==> config.mk <==
export PLATFORM = ihp-sg13g2
export DESIGN_NAME = seq_mult5
export DESIGN_NICKNAME = d
export VERILOG_FILES = /design/src/rtl/seq_mult5_pkg.sv /design/src/rtl/seq_mult5_add.sv /design/src/rtl/seq_mult5.sv
export SDC_FILE = /design/constraint.sdc
export NUM_CORES = 1
export LEC_CHECK = 0
export BUFFER_PORTS_ARGS = -buffer_cell sg13g2_buf_4
export CORE_AREA = 24 24 87 90
export DETAILED_ROUTE_END_ITERATION = 10
export DIE_AREA = 0 0 111 114
export PLACE_DENSITY_LB_ADDON = 0.15
export SETUP_SLACK_MARGIN = 0.4
export SYNTH_ARGS = -nofsm -noshare
export SYNTH_HDL_FRONTEND = slang
export SYNTH_SLANG_ARGS = --single-unit
==> constraint.sdc <==
create_clock -name clk -period 1.3 [get_ports clk]
set_clock_uncertainty 0.05 [all_clocks]
set_input_delay 0.39 -clock clk [delete_from_list [all_inputs] [get_ports clk]]
set_output_delay 0.39 -clock clk [all_outputs]
set_load 0.01 [all_outputs]
==> src/rtl/seq_mult5_pkg.sv <==
`default_nettype none
// ============================================================================
// Module   : seq_mult5_pkg
// Purpose  : Shared widths and FSM encoding for the 5x5 sequential multiplier.
// Revision : 1.0 - initial release
// ============================================================================
package seq_mult5_pkg;

  localparam int c_op_w   = 5;
  localparam int c_prod_w = 10;
  localparam int c_iters  = 5;
  localparam int c_cnt_w  = 3;

  localparam logic [c_cnt_w-1:0] c_last_cnt = c_cnt_w'(c_iters - 1);

  typedef enum logic [1:0] {
    ST_IDLE = 2'd0,
    ST_CALC = 2'd1,
    ST_DONE = 2'd2
  } state_t;

endpackage
`default_nettype wire

==> src/rtl/seq_mult5_add.sv <==
`default_nettype none
// ============================================================================
// Module   : seq_mult5_add
// Purpose  : 5-bit ripple-carry adder built from chained full adders, cin = 0.
// Revision : 1.0 - initial release
// ============================================================================
module seq_mult5_add
  import seq_mult5_pkg::*;
(
  input  logic [c_op_w-1:0] i_a,
  input  logic [c_op_w-1:0] i_b,
  output logic [c_op_w-1:0] o_sum,
  output logic              o_cout
);

  logic [c_op_w:0] w_c;

  assign w_c[0] = 1'b0;

  for (genvar i = 0; i < c_op_w; i++) begin : g_fa
    assign o_sum[i]  = i_a[i] ^ i_b[i] ^ w_c[i];
    assign w_c[i+1]  = (i_a[i] & i_b[i]) | (w_c[i] & (i_a[i] ^ i_b[i]));
  end

  assign o_cout = w_c[c_op_w];

endmodule
`default_nettype wire

==> src/rtl/seq_mult5.sv <==
`default_nettype none
// ============================================================================
// Module   : seq_mult5
// Purpose  : 5x5 unsigned shift-and-add multiplier, one adder step per cycle.
// Revision : 1.0 - initial release
// ============================================================================
module seq_mult5
  import seq_mult5_pkg::*;
(
  input  logic                clk,
  input  logic                reset_n,
  input  logic                in_start,
  input  logic [c_op_w-1:0]   in_a,
  input  logic [c_op_w-1:0]   in_b,
  output logic                out_busy,
  output logic                out_done,
  output logic [c_prod_w-1:0] out_p
);

  state_t               r_state;
  state_t               w_state_nxt;
  logic [c_op_w-1:0]    r_m;
  logic [c_op_w-1:0]    r_acc;
  logic [c_op_w-1:0]    r_q;
  logic [c_cnt_w-1:0]   r_cnt;
  logic [c_op_w-1:0]    w_addend;
  logic [c_op_w-1:0]    w_sum;
  logic                 w_carry;

  assign w_addend = r_m & {c_op_w{r_q[0]}};

  seq_mult5_add u_add (
    .i_a    (r_acc),
    .i_b    (w_addend),
    .o_sum  (w_sum),
    .o_cout (w_carry)
  );

  always_ff @(posedge clk or negedge reset_n) begin
    if (!reset_n) begin
      r_state <= ST_IDLE;
    end else begin
      r_state <= w_state_nxt;
    end
  end

  always_comb begin
    w_state_nxt = r_state;
    case (r_state)
      ST_IDLE: if (in_start) w_state_nxt = ST_CALC;
      ST_CALC: if (r_cnt == c_last_cnt) w_state_nxt = ST_DONE;
      ST_DONE: w_state_nxt = ST_IDLE;
      default: w_state_nxt = ST_IDLE;
    endcase
  end

  // The carry-out re-enters as the top bit of the right-shifted {c,s,Q}.
  always_ff @(posedge clk or negedge reset_n) begin
    if (!reset_n) begin
      r_m   <= '0;
      r_acc <= '0;
      r_q   <= '0;
      r_cnt <= '0;
    end else begin
      case (r_state)
        ST_IDLE: begin
          if (in_start) begin
            r_m   <= in_a;
            r_q   <= in_b;
            r_acc <= '0;
            r_cnt <= '0;
          end
        end
        ST_CALC: begin
          {r_acc, r_q} <= {w_carry, w_sum, r_q[c_op_w-1:1]};
          r_cnt        <= r_cnt + 1'b1;
        end
        default: ;
      endcase
    end
  end

  assign out_busy = (r_state == ST_CALC);
  assign out_done = (r_state == ST_DONE);
  assign out_p    = {r_acc, r_q};

endmodule
`default_nettype wire

==> results of run 1 <==
-- Yosys cell counts, drive strengths merged --
cell    number
dfrbpq      20
nand2       18
o21ai       15
inv         10
and2         9
a21oi        7
nor2         7
mux2         5
nand4        5
a22oi        4
buf          4
nor3         3
xnor2        3
xor2         3
nand3        2
a21o         1
and4         1
nand2b       1
nand3b       1
nor2b        1
nor4         1
or2          1
or3          1
-- sequential cells by signal (all words and copies together), names as in the netlist --
name	cells
r_acc	5
r_cnt	3
r_m	5
r_q	5
r_state	2
-- area by class of cell --
type                            instances  area share
Timing Repair Buffer                   64      0.2846
Multi-Input combinational cell         89      0.3177
Inverter                               10     0.02934
Sequential cell                        20      0.3452
Clock buffer                            8     0.02310
-- where the power goes --
group          switching (W)  internal (W)
clock               0.000139      0.000102
combinational       0.000648      0.000829
sequential          0.000150       0.00123
total               0.000937       0.00216
-- final timing paths --
check,start,end,slack (ns),cells after the start
worst max-delay path,r_state[1],out_busy,0.22,4
worst min-delay path,r_cnt[2],r_cnt[2],0.30,2
worst max register to register,r_state[0],r_acc[2],0.26,7
worst min register to register,r_cnt[2],r_cnt[2],0.30,2
max in group asynchronous,reset_n,r_m[2],0.59,2
min in group asynchronous,reset_n,r_acc[4],0.34,1
-- repair_timing --
item	in CTS	in global routing
pin swaps	4	7
setup buffers	21	6
gates resized for setup	25	12
setup endpoints to repair	22	32
-- layer usage --
metal   up-vias  share of wire
Metal5        -              0
Metal1      570              -
Metal2      496           0.57
Metal3       36           0.38
Metal4        0          0.046
-- stage by stage --
step / cell area [sq um] / hold slack [ns] / cells / utilization / worst slack [ns]
floorplan: 2081 / 0.2321 / 123 / - / 0.3311
global placement: 2429 / 0.2402 / 156 / 0.6388 / 0.1493
detailed placement: 2429 / 0.2458 / 156 / 0.6388 / 0.1027
CTS: 2796 / 0.2858 / 185 / 0.7352 / 0.2114
global route: 2907 / 0.2777 / 191 / 0.7643 / 0.1681
finish: 2907 / 0.3015 / 191 / 0.7643 / 0.2249
-- critical path: stages (launching register included) --
cell and delay (ns):
dfrbpq_2 0.21, inv_4 0.03, nand2_2 0.09, inv_8 0.04, buf_8 0.07
-- cell families (layout without fill, tap and decap cells) --
| group | Yosys count | after routing |
|---|---|---|
| AO/OA/AOI/OAI | 27 | 27 |
| XOR/XNOR | 6 | 6 |
| multiplexers | 5 | 5 |
| AND/OR/NAND/NOR | 51 | 51 |
| buffers and inverters | 14 | 82 |
| flip-flops | 20 | 20 |
==> results by stage, run 1 <==
Status:
- The run finished with clean final reports.

Synthesis:
- Of the post-synthesis cell area, the dominant cell type holds 0.4923.
- Of the post-synthesis cell area, the part taken by muxes is 0.04558.
- The number of synthesis warnings is 1.
- The total of flip-flops plus latches after synthesis is 20.
- The share of the synthesized area in compound gates (AO/OA/AOI/OAI) is 0.1294.
- The library cell occupying the most area in the post-synthesis netlist is dfrbpq_1.
- The share of the synthesized netlist area taken by xor and xnor gates is 0.04376.
- The combined area of all synthesized cells is around 0.002 sq mm.
- Synthesis produced approximately 120 cells.
- The distinct cell type count of the synthesized netlist is 28.
- Of the total synthesized cell area, the portion taken by AND, OR, NAND and NOR gates is 0.2270.
- The total nets after synthesis is roughly 140.
- The largest family of logic cells by synthesized area is simple AND/OR/NAND/NOR gates.
- The synthesized area per cell is approximately 16 sq um.
- The share of the Yosys chip area taken by registers is 0.4923.
- In the post-synthesis netlist, the biggest area contributors are dfrbpq_1 49%, o21ai_1 6.8%, nand2_1 6.2%.

Final layout:
- The area taken by flip-flops and latches is ~0.001 sq mm.
- In the final layout, the share of cells above drive strength 1 is 0.3665.
- Counting the fill cells in the layout gives 165.
- The area growth from synthesis to final layout is 46.03%.
- The library cells used most frequently in the layout, excluding fill and tap cells, are 29 x buf_1, 15 x o21ai_1, 15 x buf_8.
- 0 antenna diodes ended up in the layout.
- The multi-input combinational cells in the finished layout cover a total of around 920 sq um.
- The final layout contains a little over 200 nets.
- The library cell used most frequently in the layout, excluding fill and tap cells, is buf_1.

Setup path:
- The arrival time at the worst endpoint is around 0.64 ns.
- The category of the most critical setup path is reg2out.
- The startpoint type of the worst setup path is a flip-flop.
- The required time of the critical path is roughly 0.86 ns.
- In this run the worst path has a maximum fanout of 3.
- STA classifies the critical path endpoint as an output port.

Global routing:
- The global-route Metal3 utilization is 0.07445.
- The aggregate global routing overflow is 0.
- The wire length of the first global-routing pass is approximately 7000 um.
- In the global route stage, Metal4 resource usage came out at 0.001157.
- The number of global-route vias before repair is 1088.
- After global routing, the most crowded layer is Metal2.
- The initial antenna violation count was 0.
- For this run, the total global-route usage over all layers was measured as 0.05267.
- Entering global routing, the biggest net connects 9 pins.
- The global routing usage on Metal2 is 0.1450.

STA:
- The number of max-fanout violations in the final report is 0.
- For this run, the top clock speed supported by timing is between 900 and 1000 MHz.
- For the pin with the worst max-slew slack, the measured transition is between 0.2 and 0.25 ns.
- Setup violations remaining at the end of the flow were counted as 0.
- Measured against its own limit, the worst slew margin works out to 0.9185.
- Setup repair after global routing could not meet its margin everywhere.
- The number of max-slew violations in the final report was 0.
- The total negative slack is 0 ns.
- The final critical-path share of the clock period is 0.8270.
- The clock period could shrink to ~1.1 ns.
- The hold violation count in the final report is 0.

Placed design:
- Buffers placed on the I/O ports in this run total 24.
- The half-perimeter wire length after detailed placement is 3056 um.
- The weighted congestion reported at the end of routability-driven placement is roughly 0.49.

Floorplanning:
- The total area inside the core boundary comes to roughly 0.0038 sq mm.
- For this floorplan the total number of well-tap instances is 0.
- The die boundary width is approximately 110 um.
- For this configuration, the core starts out at a cell density of 0.5234.
- The die is 114 um tall.
- Row generation in the floorplan step produced 16 rows.
- The die covers approximately 0.013 sq mm.
- 25 I/O pins were placed.

Routing:
- The routed design uses roughly 210 um of Metal4 wire.
- After detailed routing, the average wire length per cell comes to 23.62 um.
- The pre-antenna-repair detailed-routing pass consisted of 4 iterations.
- The Metal3 wire length is 1730 um.
- The post-detailed-route via-to-cell ratio is about 5.8.
- In the routed design, unresolved DRC markers number 0.
- The wire length on Metal2 is 2572 um.
- The wire length reported by the detailed router is 4512 um.
- The number of nets with antenna violations after routing is 0.
- The detailed router finished its first iteration with around 110 violations.
- The via count of the routed design is 1102.

Clock network:
- For this design, the sink count on the clock tree is 20.
- The cell sitting at the root of the clock tree is a buf_2.
- TritonCTS built the clock tree.
- The later pin in the worst-skew pair is clocked with a latency of ~0.2 ns.
- For this design, the CTS-stage hold fixing added 0 buffers.
- Clock tree synthesis inserted a total of 5 buffers.
- No sink is reached through more buffers than the 2 on the longest clock path.
- The maximum level of the CTS H-tree is 2.
- After clock tree synthesis, the clock-pin slew on the worst setup and hold paths is ~0.06 ns.

Min path:
- The path class of the tightest hold or removal check is reg2reg.

Power and ir drop:
- The total power per unit cell area is about 1100 mW/mm^2.
- VDD sags by at most 8.242 mV.
- Summed over all cells, the static leakage comes to roughly 83 nW.
- The design draws approximately 0.0031 W.

Flow run:
- The tool flagged a number of max-cap violations equal to 0.
No activity file was read; power rests on OpenSTA's default activity.
==> run 2: changes to the inputs <==
==> constraint.sdc (replaced) <==
create_clock -name clk -period 1.1 [get_ports clk]
set_clock_uncertainty 0.05 [all_clocks]
set_input_delay 0.33 -clock clk [delete_from_list [all_inputs] [get_ports clk]]
set_output_delay 0.33 -clock clk [all_outputs]
set_load 0.01 [all_outputs]
==> run 2 against run 1 <==
Compared with the run above: sequential power is 18% higher; core utilization is 0.91 points higher; total power is 20% higher; sequential share of layout area is 0.40 points lower; largest power group unchanged; critical path type unchanged.
==> results by stage, run 2 (synthesized netlist as in run 1, its figures left out) <==
Status:
- The flow ran to the end, and the final reports show no timing, DRC or antenna violations.

Routing:
- The Metal3 wire length is 1639 um.
- The post-detailed-route via-to-cell ratio is 5.726.
- For this block, the routed nets add up to 4247 um of wire.
- Once detail routing completed, the nets flagged for antenna violations numbered 0.
- After detailed routing, the number of remaining DRC violations is 0.
- The detailed router put a total of approximately 2500 um of wire on Metal2.
- After detailed routing, the average wire length per cell comes to 22.83 um.
- The iteration-0 DRC count of the detailed router is 79.
- Summed over all nets, wire length on Metal4 after detailed routing comes to between 100 and 150 um.
- For this run, the detailed router's first-pass iteration total came to 4.
- Detailed routing inserted a total of roughly 1100 vias.

Setup path:
- STA classifies the critical path endpoint as an output port.
- The arrival time at the worst endpoint is approximately 0.64 ns.
- The critical path is of the reg2out type.
- The critical-path maximum fanout is 3.
- STA puts the critical path data required time at roughly 0.72 ns.
- STA classifies the critical path startpoint as a flip-flop.

Placed design:
- Input and output buffers added on the ports amount to 24.
- The half-perimeter wire length after detailed placement is between 3000 and 4000 um.
- The congestion estimate from routability-driven global placement came to about 0.49.
- Counting tap cells, the placed design contains a total of approximately 160 instances.
- Prior to clock tree synthesis, the placed netlist has a worst setup slack of 0.03653 ns.

STA:
- The final critical-path share of the clock period is 0.9257.
- Setup repair after global routing could not meet its margin everywhere.
- The total negative slack is 0 ns.
- The slew of the pin with the lowest slew margin is between 0.2 and 0.25 ns.
- The maximum clock rate is ~1000 MHz.
- The hold violation count in the final report came to 0.
- The number of max-fanout violations in the final report was 0.
- Subtracting the final worst setup slack from the clock period gives 1.018 ns.
- The worst relative slew slack is 0.9199.
- The count of final setup violators is 0.
- The number of max-slew violations in the final report came to 0.
- The final worst-path setup slack is around 0.08 ns.

Global routing:
- The initial antenna violation count is 0.
- The first global-routing pass estimated 6998 um of wire.
- The aggregate global routing overflow is 0.
- The pin count of the biggest net entering global routing is 9.
- Across every metal layer, demand over resource in global routing totals 0.05127.
- The number of global-route vias before repair is 1121.

Flow run:
- The max capacitance violation total is 0.

Floorplanning:
- The vertical die dimension is 114 um.
- The die area is between 0.01 and 0.015 sq mm.
- 25 I/O pins were placed.
- The die boundary width is 111 um.
- For this floorplan the total number of well-tap instances is 0.
- The initial core utilization is 0.5234.
- Row generation in the floorplan step produced 16 rows.
- The area of the placeable core is 0.003803 sq mm.

Final layout:
- The final cell count without fillers is between 150 and 200.
- Of the cells placed in the final design, the portion with a size suffix greater than 1 is 0.4032.
- Leaving out fill and tap cells, the most frequent cell in the layout is buf_1.
- The number of nets in the final layout is approximately 200.
- Once layout is complete, the utilization of the core stands at 0.7734.
- The area growth from synthesis to final layout is 47.77%.
- The largest registers in the layout are r_acc (5), r_m (5), r_q (5).
- The number of diodes is 0.
- The library cells used most frequently in the layout, excluding fill and tap cells, are 23 x buf_1, 19 x buf_8, 15 x o21ai_1.

Clock network:
- The total number of clock tree sinks is 20.
- Clock-pin slew was measured on the worst setup and hold paths at roughly 0.060 ns.
- The buffer levels on the longest clock path is 2.
- Buffers inserted during clock tree synthesis total 5.
- TritonCTS built the clock tree.
- The tree is rooted in a buf_2.
- The maximum level of the CTS H-tree is 2.
- The clock latency of the later-clocked register in the worst-skew pair is 0.19 ns.

Min path:
- The tightest min-delay check is of the in2reg type.

Power and ir drop:
- The largest vdd supply drop is about 12 mV.
- The total power per unit cell area is between 1000 and 1500 mW/mm^2.
- The leakage power is between 80 and 90 nW.
run 2: changes by cell type in the layout (fill, tap and decap cells not counted):
cell     change
buf_4        -1
inv_4        +1
inv_1        -1
nand2_1      -2
nor2_2       +1
nor2_1       -1
buf_8        +4
buf_2        -2
buf_1        -6
nand2_2      +2
run 2: metal layers:
layer | up-vias | track usage | share of wire
Metal1 | 563 | - | -
Metal2 | 485 | 0.1454 | 0.59
Metal3 | 17 | 0.07019 | 0.39
Metal4 | 0 | 0 | 0.026
Metal5 | - | 0 | 0
run 2: critical path, cell delays in order, from the launching register on:
cell,delay (ns)
dfrbpq_2,0.21
inv_4,0.03
nand2_2,0.09
inv_8,0.04
buf_8,0.07
run 2: final timing paths:
path	slack, ns	depth (start not counted)	end	startpoint
worst max-delay path	0.08	4	out_busy	r_state[1]
worst min-delay path	0.25	3	r_m[2]	in_a[2]
worst max register to register	0.10	6	r_m[0]	r_state[0]
worst min register to register	0.29	2	r_cnt[2]	r_cnt[2]
max in group asynchronous	0.52	2	r_q[1]	reset_n
min in group asynchronous	0.28	1	r_m[4]	reset_n
run 2: metrics by stage:
stage          cell area [sq um]  power, W  hold WS, ns
2_1_floorplan               2096  0.002504       0.2438
3_3_place_gp                2471  0.002865       0.2369
3_5_place_dp                2471  0.002919       0.2446
4_1_cts                     2894  0.003670       0.2317
5_1_grt                     2941  0.003963       0.2159
6_report                    2941  0.003730       0.2462
run 2: power breakdown:
group	switching (W)	internal (W)
clock network	0.000155	0.000111
logic	0.000787	0.00104
registers	0.000180	0.00145
run 2: cell type report:
| type | count | area (sq um) |
|---|---|---|
| flip-flops and latches | 20 | 1003 |
| multi-input cells | 89 | 934.4 |
| fillers | 134 | 861.8 |
| repair buffers | 60 | 852.8 |
| inverters | 10 | 90.72 |
| clock buffers | 7 | 59.88 |
run 2: repair_timing:
action	CTS	global route
endpoints found under the hold margin	0	0
setup buffers	21	2
setup endpoints to repair	32	32
resized for setup	32	5
pin swaps	11	1
hold buffers	0	0
==> run 3: changes to the inputs <==
--- a/config.mk
+++ b/config.mk
@@ -5,12 +5,14 @@
 export SDC_FILE = /design/constraint.sdc
 export NUM_CORES = 1
 export LEC_CHECK = 0
+export ABC_AREA = 1
 export BUFFER_PORTS_ARGS = -buffer_cell sg13g2_buf_4
 export CORE_AREA = 24 24 87 90
 export DETAILED_ROUTE_END_ITERATION = 10
 export DIE_AREA = 0 0 111 114
 export PLACE_DENSITY_LB_ADDON = 0.15
 export SETUP_SLACK_MARGIN = 0.4
+export SLEW_MARGIN = 20
 export SYNTH_ARGS = -nofsm -noshare
 export SYNTH_HDL_FRONTEND = slang
 export SYNTH_SLANG_ARGS = --single-unit
==> run 3 against run 2 <==
Compared with the run above: clock power grew 3%; die area is the same; worst hold slack lost 0.0066 ns; total power grew 5.1%.
==> results by stage, run 3 <==
Status:
- The flow ran to the end, and the final reports show no timing, DRC or antenna violations.

Final layout:
- The ratio of cells with drive above 1 in the final layout is 0.4118.
- The share of the core filled with cells in the final layout is 0.7543.
- The repair_antennas step left the layout with diodes totalling 0.
- Counting the fill cells in the layout gives approximately 160.
- In the layout the commonest cells are 33 x buf_1, 15 x o21ai_1, 15 x buf_4, 15 x buf_8, 12 x nand2_2.
- The final instance area is 0.002869 sq mm.
- The largest registers in the layout are r_acc (5), r_m (5), r_q (5).
- At the end of the flow, the number of nets in the layout was 200.
- In the final layout, the multi-input gates occupy about 770 sq um.
- Across the whole layout, storage elements account for about 1000 sq um.
- The area growth from synthesis to layout is 56.53%.
- Leaving out fill and tap cells, the most frequent cell in the layout is buf_1.
- After the flow finishes, the layout carries non-filler instances totaling around 190.

Synthesis:
- The number of synthesis warnings is 1.
- dfrbpq_1 is the most common cell in the netlist.
- The share of synthesized area in the top cell type comes to 0.5347.
- The total nets after synthesis is approximately 130.
- The combined area of all synthesized cells is approximately 0.0018 sq mm.
- Yosys attributes the largest share of cell area to dfrbpq_1 53%, o21ai_1 7.4%, nand2_1 5.5%.
- The average instance in the mapped netlist occupies between 15 and 20 sq um.
- The synthesized netlist contains 19 unique library cells.
- The portion of the post-synthesis area used by sequential elements is 0.5347.
- In the synthesized netlist, the number of instances is 113.
- The main flop type after synthesis is dfrbpq_1.
- The library cell occupying the most area in the post-synthesis netlist is dfrbpq_1.
- By count the netlist is led by 20 x dfrbpq_1, 15 x o21ai_1, 14 x nand2_1, 12 x inv_1.
- The total of flip-flops plus latches after synthesis is 20.

Setup path:
- The category of the most critical setup path is reg2reg.
- The worst reg2reg path startpoint is r_q[0].
- Among all stages on the critical path, the largest delay is contributed by dfrbpq_2.
- The capture point of the worst reg-to-reg path is r_acc[4].
- In this run the worst path has a maximum fanout of 8.
- The setup slack of the most critical reg-to-reg path is between 0.04 and 0.05 ns.
- In this design, the stage delay of the slowest critical-path cell is roughly 0.24 ns.
- The required time of the critical path is 1.14 ns.
- The depth of the worst register-to-register path is 10.
- The startpoint type of the worst setup path is a flip-flop.
- Walking the worst path, the cells encountered are nand3_1 > o21ai_1 > nand2_2 > nand2_2 > nand2_2 > nand2_2 > nand2_2 > nand2_2 > nand2_2 > nand2_2.
- The library cell appearing most often on the critical path is nand2_2.
- At the worst endpoint, the arrival time is around 1.1 ns.
- The worst setup path is captured at a flip-flop.

STA:
- The number of max-slew violations in the final report was 0.
- The number of max-fanout violations in the final report is 0.
- The hold violation count in the final report is 0.
- Setup repair after global routing could not meet its margin everywhere.
- In this run the tightest slew margin relative to its limit is 0.9408.
- The slew of the pin with the lowest slew margin is between 0.1 and 0.15 ns.
- The final critical-path share of the clock period is 0.9583.
- The clock period minus worst slack is roughly 1.1 ns.
- For this run, the top clock speed supported by timing is ~950 MHz.
- After routing, the total negative slack on setup checks comes to 0 ns.
- The count of final setup violators is 0.

Routing:
- The iteration-0 DRC count of the detailed router is 84.
- The sum of Metal4 wire segment lengths after detailed routing is 117 um.
- The uppermost metal layer occupied by signal nets is Metal4.
- Using the TritonRoute via totals, the vias-per-cell ratio works out to around 5.4.
- In the final routing, the length of wire on Metal2 measures between 2000 and 2500 um.
- The via count of the routed design is roughly 1000.
- The first detailed-routing pass took 4 iterations.
- The wire length reported by the detailed router is 4277 um.
- The Metal3 wire length is ~1700 um.
- In the routed design, unresolved DRC markers number 0.
- Dividing the detail-routed wire length by the instance count gives roughly 23 um.
- The number of nets with antenna violations after routing is 0.

Floorplanning:
- The die is roughly 110 um tall.
- After floorplanning, the core was divided into 16 placement rows.
- The well-tap cell count is 0.
- The die area is approximately 0.013 sq mm.
- The initial core utilization is 0.4819.
- Pin placement for this block handled 25 I/O pins.
- The die boundary width is around 110 um.
- The area of the placeable core is between 0.003 and 0.004 sq mm.

Global routing:
- The aggregate global routing overflow is 0.
- The initial antenna violation count is 0.
- The first global-routing pass estimated roughly 6600 um of wire.
- The number of global-route vias before repair came to ~1000.
- The pin count of the biggest net entering global routing is 9.
- The overall global routing resource usage is 0.04864.

Power and ir drop:
- The leakage power is ~90 nW.
- The largest vdd supply drop is roughly 12 mV.
- The total power per unit cell area is roughly 1400 mW/mm^2.
- The power spent charging and discharging nets is approximately 0.0012 W.
- The share of total power dissipated in sequential elements is 0.427.
- Of the total power, the share spent switching nets is 0.2999.
- Internal power comes to 0.002745 W.
- Of the total power, combinational logic draws 0.503.
- Overall power consumption after layout is estimated at just under 0.004 W.
- The share of total power dissipated in the clock network is 0.070.

Clock network:
- TritonCTS built the clock tree.
- The maximum level of the CTS H-tree is 2.
- The clock passes through at most 2 buffers.
- The clock reaches the later pin of the worst-skew pair after 0.20 ns.
- The clock-pin transition on the worst setup and hold timing paths is 0.07 ns.
- The root cell of the clock tree is buf_2.
- The number of clock buffers inserted by TritonCTS is 5.
- The total number of clock tree sinks is 20.

Min path:
- The endpoint of the worst hold path is r_m[0].
- The hold path depth is 3.
- The path class of the tightest hold or removal check is in2reg.
- The worst hold path begins at in_a[0].

Placed design:
- The number of placed instances, taps included, is around 140.
- The HPWL after detailed placement is 2923 um.
- The count of buffers from port buffering is 24.
- Once placement finished, the instance area stood at between 0.002 and 0.0025 sq mm.
- At the end of routability-driven placement, the weighted congestion stood at 0.4951.

Flow run:
- The max capacitance violation total is 0.
[run 3: cell count changes in the layout (fill, tap and decap cells not counted), sizes merged, moves of 2 or more]
| cell | previous run | this run |
|---|---|---|
| nand4 | 5 | 0 |
| nand3 | 2 | 8 |
| nor3 | 3 | 1 |
| nor2 | 7 | 9 |
| xnor2 | 3 | 1 |
| xor2 | 3 | 0 |
| and2 | 9 | 1 |
| a21oi | 7 | 9 |
| buf | 67 | 76 |
| a22oi | 4 | 2 |
| nand2 | 18 | 23 |
| inv | 10 | 14 |
[run 3: worst max-delay path by stage]
stage	from	cells past startpoint	to	slack, ns
after CTS	r_q[0]	10	r_acc[4]	0.04
after global placement	r_q[0]	10	r_acc[4]	0.05
after detailed placement	r_q[0]	9	r_acc[3]	0.02
final	r_q[0]	10	r_acc[4]	0.05
after global routing	r_q[0]	10	r_acc[4]	-0.04
after floorplan	r_q[0]	11	r_acc[4]	0.02
[run 3: final cells by class]
cell class,count,area share
multi-input combinational,77,0.2694
inverter,14,0.03416
clock buffer,7,0.02087
timing repair buffer,69,0.3283
sequential,20,0.3472
[run 3: worst max-delay path: cells and delay by family (launching register included)]
family	cells	cell delay, ns
simple gates	9	0.53
flops	1	0.24
compound gates	1	0.15
[run 3: cells by family (layout without fill, tap and decap cells)]
group | after synthesis | in the layout | share of synthesized area
and+or+nand+nor | 45 | 45 | 0.2109
AOI/OAI and AO/OA | 27 | 27 | 0.1376
DFF | 20 | 20 | 0.5347
buffers and inverters | 16 | 90 | 0.06931
muxes | 4 | 4 | 0.03961
xor gates and xnor gates | 1 | 1 | 0.007921
[run 3: through the flow]
step	hold WS (ns)	setup WS (ns)
detailed placement	0.2363	0.01902
global placement	0.2317	0.04680
global route	0.2188	-0.03606
floorplan	0.2142	0.01920
CTS	0.2309	0.03598
finish	0.2396	0.04586
[run 3: timing repair]
action | CTS | global route
resized for setup | 30 | 9
endpoints found under the setup margin | 32 | 32
pin swaps | 9 | 6
hold buffers | 0 | 0
setup buffers | 28 | 10
[run 3: per-layer routing]
layer / global-route usage / vias to the layer above
Metal1: - / 541
Metal5: 0 / -
Metal4: 0.001543 / 0
Metal3: 0.07218 / 23
Metal2: 0.1288 / 443
[run 3: power by group through the flow]
stage	sequential (W)	combinational (W)	clock (W)
after floorplan	0.00164	0.000770	0
after global placement	0.00166	0.00112	0
after detailed placement	0.00167	0.00116	0
after CTS	0.00167	0.00172	0.000282
after global routing	0.00170	0.00214	0.000322
final	0.00167	0.00197	0.000275
